`src/rtl/cdb_arbiter.sv`:
```
// Round-robin arbiter for the common data bus.
// Accepts at most one unit per cycle and registers its tag and result as a one-cycle broadcast.
module cdb_arbiter #(
  parameter int unsigned N_REQ   = 4,
  parameter int unsigned DATA_W  = 32,
  parameter int unsigned LABEL_W = 4
) (
  input  logic                       clk,
  input  logic                       nRST,
  input  logic [N_REQ-1:0]           require,
  input  logic [N_REQ*DATA_W-1:0]    dataIn,
  input  logic [N_REQ*LABEL_W-1:0]   labelIn,
  output logic [N_REQ-1:0]           requireAC,
  output logic                       BCEN,
  output logic [LABEL_W-1:0]         BClabel,
  output logic [DATA_W-1:0]          BCdata,
  output logic [1:0]                 grantId,
  output logic                       errZeroLabel,
  output logic [15:0]                bcCount
);

  logic [1:0]         r_ptr;
  logic               r_bcen;
  logic [LABEL_W-1:0] r_label;
  logic [DATA_W-1:0]  r_data;
  logic [1:0]         r_gid;
  logic               r_err;
  logic [15:0]        r_cnt;

  logic               w_found;
  logic [1:0]         w_win;
  logic [1:0]         w_ptr_next;
  int unsigned        w_idx;
  logic [LABEL_W-1:0] w_label;
  logic [DATA_W-1:0]  w_data;
  logic [N_REQ-1:0]   w_ac;

  // Scan from the pointer upward with wrap; first asserted request wins.
  always_comb begin
    w_found = 1'b0;
    w_win   = '0;
    w_idx   = 0;
    for (int unsigned k = 0; k < N_REQ; k++) begin
      w_idx = (32'(r_ptr) + k) % N_REQ;
      if (!w_found && require[w_idx]) begin
        w_found = 1'b1;
        w_win   = w_idx[1:0];
      end
    end
  end

  always_comb begin
    w_ac = '0;
    if (w_found && !nRST) begin
      w_ac[w_win] = 1'b1;
    end
  end

  assign w_label    = labelIn[w_win*LABEL_W +: LABEL_W];
  assign w_data     = dataIn[w_win*DATA_W +: DATA_W];
  assign w_ptr_next = (32'(w_win) == N_REQ - 1) ? 2'd0 : w_win + 2'd1;

  always_ff @(posedge clk or posedge nRST) begin
    if (nRST) begin
      r_ptr   <= '0;
      r_bcen  <= 1'b0;
      r_label <= '0;
      r_data  <= '0;
      r_gid   <= '0;
      r_err   <= 1'b0;
      r_cnt   <= '0;
    end else if (w_found) begin
      r_ptr <= w_ptr_next;
      if (w_label != '0) begin
        r_bcen  <= 1'b1;
        r_label <= w_label;
        r_data  <= w_data;
        r_gid   <= w_win;
        r_cnt   <= r_cnt + 16'd1;
      end else begin
        // A zero tag is still accepted so the unit is freed, but nothing is broadcast.
        r_bcen <= 1'b0;
        r_err  <= 1'b1;
      end
    end else begin
      r_bcen <= 1'b0;
    end
  end

  assign requireAC    = w_ac;
  assign BCEN         = r_bcen;
  assign BClabel      = r_label;
  assign BCdata       = r_data;
  assign grantId      = r_gid;
  assign errZeroLabel = r_err;
  assign bcCount      = r_cnt;

endmodule
```
`config.mk`:
```
export PLATFORM = ihp-sg13g2
export DESIGN_NAME = cdb_arbiter
export DESIGN_NICKNAME = d
export VERILOG_FILES = /design/src/rtl/cdb_arbiter.sv
export SDC_FILE = /design/constraint.sdc
export NUM_CORES = 1
export LEC_CHECK = 0
export CORE_ASPECT_RATIO = 1.25
export CORE_MARGIN = 20
export CORE_UTILIZATION = 23
export DETAILED_ROUTE_END_ITERATION = 6
export DONT_BUFFER_PORTS = 1
export RECOVER_POWER = 100
export SLEW_MARGIN = 20
export SYNTH_ARGS = -nofsm -noshare
export SYNTH_HDL_FRONTEND = slang
export SYNTH_SLANG_ARGS = --single-unit
```
`constraint.sdc`:
```
create_clock -name clk -period 3.5 [get_ports clk]
set_input_delay 0.525 -clock clk [delete_from_list [all_inputs] [get_ports clk]]
set_output_delay 0.525 -clock clk [all_outputs]
set_load 0.01 [all_outputs]
```
==> flow_summary.yaml, run 1 <==
cts:
  holdBufCountCts: 0
  ctsHtreeMaxLevel: 4
  cts_buffers: 17
  cts_tree: "done"
  clkSinkCount: 58
  postCtsSetupRepairBufs: 0
  clock-root-buffer: "buf_8"
  clock_path_buffers: 2
  clk_pin_slew_ps: 30
  post_cts_resized: 0
  clock_latency_ps: 290
worst_hold_path:
  hold_path.class: "register to register"
  holdCritStartpoint: "bcCount[15]$_DFFE_PP0P_"
  holdPathEnd: "bcCount[15]$_DFFE_PP0P_"
  min_path_cells: 1
critical_path:
  timing.critical_path.arrival_ps: 3000
  crit_fanout: 8
  critPathLaunchType: "register"
  reg2reg_depth: 10
  r2r_end: "BCdata[12]$_DFFE_PP0P_"
  regToRegStartpoint: "r_ptr[1]$_DFFE_PP0P_"
  cp_common_cell: "buf_1"
  r2r_slack_ps: 670
  required_ps: 3670
  max_stage_delay_ps: 540
  crit_path_end_kind: "register"
  critPathKind: "register to register"
  cp_slowest_cell: "a21oi_1"
  path_cells: "nand2_1 -> nand3_1 -> a21oi_1 -> buf_1 -> mux4_1 -> nor4_1 -> nor2_1 -> buf_2 -> buf_1 -> mux2_1"
detailed_routing:
  routed_wirelength_um: 14810
  drc: 0
  routedWlPerCell_um: 55.88
  vias: 2030
  dr.pass1.iters: 4
  ant_nets: 0
  viasPerCell: 7.660
  drt_iter0_drc: 72
logic_synthesis:
  synthTopCellsByCount: "dfrbpq_1, mux2_1, mux4_1"
  post-synth-top-count-cell: "dfrbpq_1"
  netlist_instances: 226
  synth_top_area_cell: "dfrbpq_1"
  syn_area_per_cell_um2: 25.99
  yosysSeqAreaShare: 0.4838
  synth_area_um2: 5873
  synth.area.top_cells: "dfrbpq_1, mux4_1, mux2_1"
  ys.warnings.count: 1
  synth_ff_type: "dfrbpq_1"
  post-synth-top-area-fraction: 0.4838
  synth.ff_latch_count: 58
  synth_cell_types: 25
  syn_nets: 376
sta:
  timing.fmax_ghz: 0.3539
  slew_headroom: 0.7212
  period_share: 0.8073
  drv_fanout: 1
  worst_slack_ps: 674.3
  skew_ps: 3.922
  worst_slew_pin_slew_ps: 699.1
  finalSetupTns_ps: 0
  drv_slew: 0
  finalHoldViolCount: 0
  setup_violations: 0
  rsz0062_at_grt: "no"
  period_minus_slack_ps: 2826
outcome:
  status: "finished with violations"
  violations: "fanout limit"
power_and_ir_drop:
  power.density_nw_per_um2: 477.3
  p_leak_uw: 1.181
  ir_worst_vdd_mv: 2.257
  power_uw: 3208
floorplan:
  io_pins: 210
  coreArea_um2: 24790
  die-width_um: 182.9
  dieArea_um2: 40000
  rows: 46
  nWellTaps: 0
  start_util: 0.2369
  die_h_um: 218.7
global_routing:
  grt_pass1_wl_um: 20940
  grt_pass1_vias: 2226
  antenna_found_initial: 0
  grt_max_degree: 17
  globalRouteTotalUtil: 0.05056
  overflow: 0
place:
  dpl_cell_area_um2: 5955
  portBuffers: 0
  hpwl_um: 12460
  gp_congestion: 0.6281
  place_ws_ps: 477.7
  placedCellCount: 242
finish:
  stdcell_count: 265
  diodes: 0
  drive_gt1_frac: 0.07170
  area_delta_synth_final_pct: 14.46
  finalNetCount: 411
  fin_area_um2: 6722
run:
  drv_cap: 0
## area by class of cell
class,instances,area (µm²)
Inverter,12,65.32
Multi-Input combinational cell,140,2798
Clock inverter,6,32.66
Sequential cell,58,2841
Fill cell,1616,18070
Timing Repair Buffer,32,235.9
Clock buffer,17,749.3
## report_power, final
| group | total [µW] | internal (µW) | switching (µW) |
|---|---|---|---|
| registers | 1520 | 1290 | 226 |
| clock network | 951 | 687 | 263 |
| logic | 737 | 475 | 262 |
## critical path: cells and delay by family (launching register included)
kind / cells / cell delay, ps
muxes: 2 / 380
AOI/OAI and AO/OA: 1 / 540
and+or+nand+nor: 4 / 850
DFF: 1 / 220
buffers and inverters: 3 / 730
## through the flow
stage	utilization	hold slack [ps]
after floorplan	-	281.1
after global placement	0.2402	314.6
after detailed placement	0.2402	313.6
after CTS	0.2718	328.1
after global routing	0.2712	336.9
final	0.2712	324.5
## cells in the final DEF (no fill, tap or decap)
master,Yosys,final
buf_16,0,16
mux4_1,36,36
buf_2,5,2
nor4_1,9,10
inv_1,12,18
xor2_1,12,12
a221oi_1,1,1
nor3_1,12,12
or4_1,1,1
or2_1,1,1
mux2_1,39,39
nor2_1,1,2
nand2_1,4,4
xnor2_1,5,5
o21ai_1,1,1
nand2b_1,1,1
nand3_1,5,5
buf_1,7,30
buf_8,0,1
a21o_1,2,2
dfrbpq_1,58,58
nand4_1,3,3
a21oi_1,4,4
and4_1,1,1
## cells by family after synthesis
logic type | share of synthesized area
xor+xnor | 0.04201
flops | 0.4838
simple gates | 0.06827
compound gates | 0.01452
mux | 0.3540
buf+inv | 0.03738
## registers in the layout, indices dropped and copies added, names as in the netlist
register,count
bcCount,16
errZeroLabel,1
BCEN,1
BCdata,32
r_ptr,2
BClabel,4
grantId,2
## layer usage
metal | share of wire | wire length [µm] | global-route usage | vias to the layer above
Metal2 | 0.56 | 8336 | 0.1337 | 966
Metal1 | - | - | - | 1032
Metal3 | 0.43 | 6321 | 0.07521 | 32
Metal5 | 0 | 0 | 0 | -
Metal4 | 0.010 | 148 | 0.0001120 | 0
## how the worst max path moves through the flow
stage | from | endpoint | slack [ps] | depth (start not counted)
after detailed placement | require[2] | BCdata[12]$_DFFE_PP0P_ | 480 | 8
after global placement | require[2] | BCdata[4]$_DFFE_PP0P_ | 530 | 8
final | r_ptr[1]$_DFFE_PP0P_ | BCdata[12]$_DFFE_PP0P_ | 670 | 10
after CTS | r_ptr[1]$_DFFE_PP0P_ | BCdata[12]$_DFFE_PP0P_ | 710 | 8
after floorplan | require[0] | requireAC[2] | 1360 | 7
after global routing | r_ptr[1]$_DFFE_PP0P_ | BCdata[12]$_DFFE_PP0P_ | 270 | 10
Power figures use the tool's default switching activity.
==> run 2, diff against run 1 <==
Settings changed: ABC_AREA set to 1.
Clock period 3.5 ns to 2.95 ns, I/O delays scaled along.
==> flow_summary.yaml, run 2 <==
outcome:
  status: "finished with violations"
  violations: "fanout limit"
global_routing:
  overflow: 0
  grt_pass1_wl_um: 30900
  grt_max_degree: 17
  grt_pass1_vias: 3712
  antenna_found_initial: 0
  globalRouteTotalUtil: 0.06067
floorplan:
  coreArea_um2: 30440
  die-width_um: 198.5
  rows: 51
  nWellTaps: 0
  dieArea_um2: 47270
  start_util: 0.2373
  die_h_um: 238.1
  io_pins: 210
cts:
  clk_pin_slew_ps: 30
  clock_path_buffers: 2
  postCtsSetupRepairBufs: 0
  post_cts_resized: 0
  clkSinkCount: 58
  ctsHtreeMaxLevel: 4
  clock_latency_ps: 290
  cts_buffers: 17
  holdBufCountCts: 0
  cts_tree: "done"
  clock-root-buffer: "buf_8"
logic_synthesis:
  post-synth-top-count-cell: "nand2_1"
  synth_cell_types: 25
  synth_top_area_cell: "dfrbpq_1"
  yosysSeqAreaShare: 0.3935
  synth_area_um2: 7223
  synthTopCellsByCount: "nand2_1, a22oi_1, nand2_2, nand3_1, dfrbpq_1"
  netlist_instances: 505
  ys.warnings.count: 1
  syn_area_per_cell_um2: 14.30
  synth_comb_area_leader: "simple AND/OR/NAND/NOR gates"
  synthMuxAreaShare: 0
  syn_nets: 655
  synth_compound_area_frac: 0.09992
  synth-xor-area-share: 0.03216
  synth.area.top_cells: "dfrbpq_1, nand2_1, nand2_2"
  synth_ff_type: "dfrbpq_1"
  post-synth-top-area-fraction: 0.3935
  synth.ff_latch_count: 58
  yosys.area_share.simple: 0.3664
sta:
  worst_slew_pin_slew_ps: 360.9
  skew_ps: 4.587
  drv_fanout: 1
  drv_slew: 0
  period_share: 0.8713
  rsz0062_at_grt: "no"
  period_minus_slack_ps: 2570
  finalHoldViolCount: 0
  slew_headroom: 0.8561
  timing.fmax_ghz: 0.3890
  setup_violations: 0
  finalSetupTns_ps: 0
detailed_routing:
  viasPerCell: 6.615
  routed_wirelength_um: 21490
  drt_iter0_drc: 197
  routedWlPerCell_um: 39.21
  ant_nets: 0
  dr.pass1.iters: 4
  vias: 3625
  drc: 0
critical_path:
  cp_common_cell: "nand2_1"
  crit_path_end_kind: "register"
  timing.critical_path.arrival_ps: 2750
  cp_slowest_cell: "buf_1"
  required_ps: 3130
  crit_fanout: 8
  max_stage_delay_ps: 230
  critPathLaunchType: "register"
  path_cells: "buf_1 -> inv_8 -> nand2_1 -> nand2_1 -> nor2_2 -> nor2_1 -> nand2_1 -> nand3_1 -> nand2_1 -> buf_1 -> nand2_2 -> nor2b_1 -> nor2_2 -> nand2_1 -> nor2_2 -> nand2_2 -> buf_2 -> buf_1 -> buf_1 -> nand3_1 -> nand2_1"
  critPathKind: "register to register"
finish:
  final_core_util: 0.2540
  largest_reg_flops: 32
  diodes: 0
  final_common_cell: "nand2_1"
  fillers: 2133
  regArea_um2: 2841
  finalNetCount: 694
  multi_input_area_um2: 3525
  drive_gt1_frac: 0.1533
  final_cell_mix: "nand2_1, a22oi_1, nand3_1, dfrbpq_1, buf_1"
  area_delta_synth_final_pct: 7.058
place:
  portBuffers: 0
  hpwl_um: 18400
  gp_congestion: 0.5667
worst_hold_path:
  hold_path.class: "register to register"
run:
  drv_cap: 0
-- run 2: changes by cell type after synthesis, sizes merged, moves of 3 or more --
cell	delta
mux4	-36
xnor2	+5
nor4	-10
buf	+19
nand3	+56
mux2	-39
a22oi	+64
xor2	-6
a21oi	-3
nand2	+176
nor2	+28
nor2b	+10
inv	+18
-- run 2: final cells by class --
class / count / area share
multi-input combinational: 382 / 0.4559
timing repair buffer: 55 / 0.05279
inverter: 30 / 0.02276
clock buffer: 17 / 0.09690
clock inverter: 6 / 0.004223
sequential: 58 / 0.3674
-- run 2: worst paths after layout --
kind,startpoint,end,slack (ps),cells after the start
worst min-delay path,BCdata[4]$_DFFE_PP0P_,BCdata[4]$_DFFE_PP0P_,320,2
worst min register to register,BCdata[4]$_DFFE_PP0P_,BCdata[4]$_DFFE_PP0P_,320,2
worst max register to register,r_ptr[0]$_DFFE_PP0P_,BCdata[4]$_DFFE_PP0P_,380,21
max in group asynchronous,nRST,BCdata[3]$_DFFE_PP0P_,1690,5
min in group asynchronous,nRST,bcCount[9]$_DFFE_PP0P_,410,1
worst max-delay path,r_ptr[0]$_DFFE_PP0P_,BCdata[4]$_DFFE_PP0P_,380,21
-- run 2: critical path, delay by kind of cell (launching register included) --
family / cells / cell delay [ps]
buffers and inverters: 6 / 990
and+or+nand+nor: 15 / 1260
DFF: 1 / 210
-- run 2: logic make-up after synthesis --
group	after synthesis
AO/OA/AOI/OAI	67
AND/OR/NAND/NOR	299
XOR/XNOR	16
buffers and inverters	65
flip-flops	58
-- run 2: through the flow --
stage          instance area, µm²  worst slack, ps  cells  hold WS [ps]
5_1_grt                      7733            86.15    548         346.0
3_5_place_dp                 7031            479.9    525         323.5
3_3_place_gp                 7031            544.3    525         321.3
4_1_cts                      7813            464.7    548         332.0
6_report                     7733            379.6    548         320.7
2_1_floorplan                7223            727.5    505         288.9
-- run 2: routing by layer --
metal | track usage | vias to the layer above | routed length [µm]
Metal1 | - | 1819 | -
Metal2 | 0.1534 | 1738 | 11600
Metal3 | 0.09326 | 68 | 9246
Metal4 | 0.002405 | 0 | 637
Metal5 | 0 | - | 0
Power of run 2 is not shown: default switching activity piles up to over one toggle a cycle in this logic, so the estimate is an artifact.
==> run 3, diff against run 2 <==
Clock period 2.95 ns to 2.7 ns, I/O delays scaled along.
==> flow_summary.yaml, run 3 (synthesis results as in run 2) <==
global_routing:
  grt_pass1_wl_um: 30800
  overflow: 0
  antenna_found_initial: 0
  globalRouteTotalUtil: 0.06090
  grt_max_degree: 17
  grt_pass1_vias: 3671
detailed_routing:
  metal4_length_um: 1088
  drc: 0
  vias: 3666
  wl_metal3_um: 9319
  wl_metal2_um: 11320
  dr.pass1.iters: 4
  routedWlPerCell_um: 39.29
  ant_nets: 0
  viasPerCell: 6.629
  top_layer_used: "Metal4"
  drt_iter0_drc: 204
  routed_wirelength_um: 21730
sta:
  slew_headroom: 0.8871
  timing.fmax_ghz: 0.4219
  period_minus_slack_ps: 2370
  finalSetupTns_ps: 0
  drv_slew: 0
  skew_ps: 6.942
  setup_violations: 0
  finalHoldViolCount: 0
  rsz0062_at_grt: "no"
  period_share: 0.8778
  worst_slew_pin_slew_ps: 283.1
  drv_fanout: 1
finish:
  diodes: 0
  final_common_cell: "nand2_1"
  fillers: 2139
  finalNetCount: 699
  area_delta_synth_final_pct: 7.661
  largest_reg_flops: 32
  final_cell_mix: "nand2_1, a22oi_1, nand3_1, dfrbpq_1, buf_1"
  multi_input_area_um2: 3518
  drive_gt1_frac: 0.1573
  regArea_um2: 2841
critical_path:
  path_cells: "buf_2 -> xnor2_1 -> nand2_1 -> nand2_1 -> nand2_1 -> nand3_1 -> nand2_2 -> buf_1 -> nand2_2 -> nor2b_1 -> nor2_2 -> nand2_2 -> nor2_2 -> nand2_2 -> buf_1 -> buf_2 -> buf_1 -> nand3_1 -> nand2_1"
  path_delay_family: "simple AND/OR/NAND/NOR gates"
  max_stage_delay_ps: 250
  worst-path-buf-inv: 5
  critPathLaunchType: "register"
  critPathKind: "register to register"
  crit_fanout: 8
  cp_slowest_cell: "dfrbpq_1"
  crit_path_end_kind: "register"
  required_ps: 2880
  timing.critical_path.arrival_ps: 2550
cts:
  ctsHtreeMaxLevel: 4
  clock_path_buffers: 2
  clk_pin_slew_ps: 30
  clock-root-buffer: "buf_8"
  clkSinkCount: 58
  cts_tree: "done"
  clock_latency_ps: 290
  cts_buffers: 17
run:
  drv_cap: 0
outcome:
  violations: "fanout limit"
  status: "finished with violations"
floorplan:
  dieArea_um2: 47270
  die-width_um: 198.5
  coreArea_um2: 30440
  rows: 51
  die_h_um: 238.1
  io_pins: 210
  start_util: 0.2373
  nWellTaps: 0
place:
  portBuffers: 0
  gp_congestion: 0.5623
  hpwl_um: 18410
worst_hold_path:
  hold_path.class: "register to register"
## run 3: per-layer routing
metal   vias up  track usage
Metal5        -            0
Metal3      102      0.09231
Metal1     1828            -
Metal4        0            0
Metal2     1736       0.1581
## run 3: path summary, 6_finish.rpt
| check | slack [ps] | cells past startpoint | startpoint | endpoint |
|---|---|---|---|---|
| max in group asynchronous | 1640 | 3 | nRST | BCdata[19]$_DFFE_PP0P_ |
| min in group asynchronous | 450 | 1 | nRST | bcCount[8]$_DFFE_PP0P_ |
| worst max-delay path | 330 | 19 | r_ptr[0]$_DFFE_PP0P_ | BCdata[9]$_DFFE_PP0P_ |
| worst max register to register | 330 | 19 | r_ptr[0]$_DFFE_PP0P_ | BCdata[9]$_DFFE_PP0P_ |
| worst min register to register | 320 | 2 | BCdata[24]$_DFFE_PP0P_ | BCdata[24]$_DFFE_PP0P_ |
| worst min-delay path | 320 | 2 | BCdata[24]$_DFFE_PP0P_ | BCdata[24]$_DFFE_PP0P_ |
## run 3: timing repair
action                     4_1_cts  5_1_grt
setup buffers                    0        6
hold buffers                     0        0
setup endpoints to repair        0       35
resized for setup                0        2
## run 3: cell type report
cell class              count  share of cell area
clock inverters             6            0.004200
repair buffers             60             0.05903
multi-input cells         382              0.4524
clock buffers              17             0.09636
flip-flops and latches     58              0.3654
inverters                  30             0.02263
## run 3: per-stage QoR
| step | instance area [µm²] | setup WS [ps] | instances | util | hold WS [ps] |
|---|---|---|---|---|---|
| CTS | 7807 | 75.21 | 547 | 0.2565 | 336.3 |
| detailed placement | 7025 | 263.5 | 524 | 0.2308 | 328.1 |
| global placement | 7025 | 349.7 | 524 | 0.2308 | 324.2 |
| global route | 7777 | 25.82 | 553 | 0.2554 | 341.0 |
| floorplan | 7223 | 552.5 | 505 | - | 288.9 |
| finish | 7777 | 329.8 | 553 | 0.2554 | 324.7 |
## run 3: worst min-delay path, cell delays in order (launching register included)
cell	delay, ps
dfrbpq_1	200
nand2_2	40
nand2_1	40
Power of run 3 is left out for the same reason.
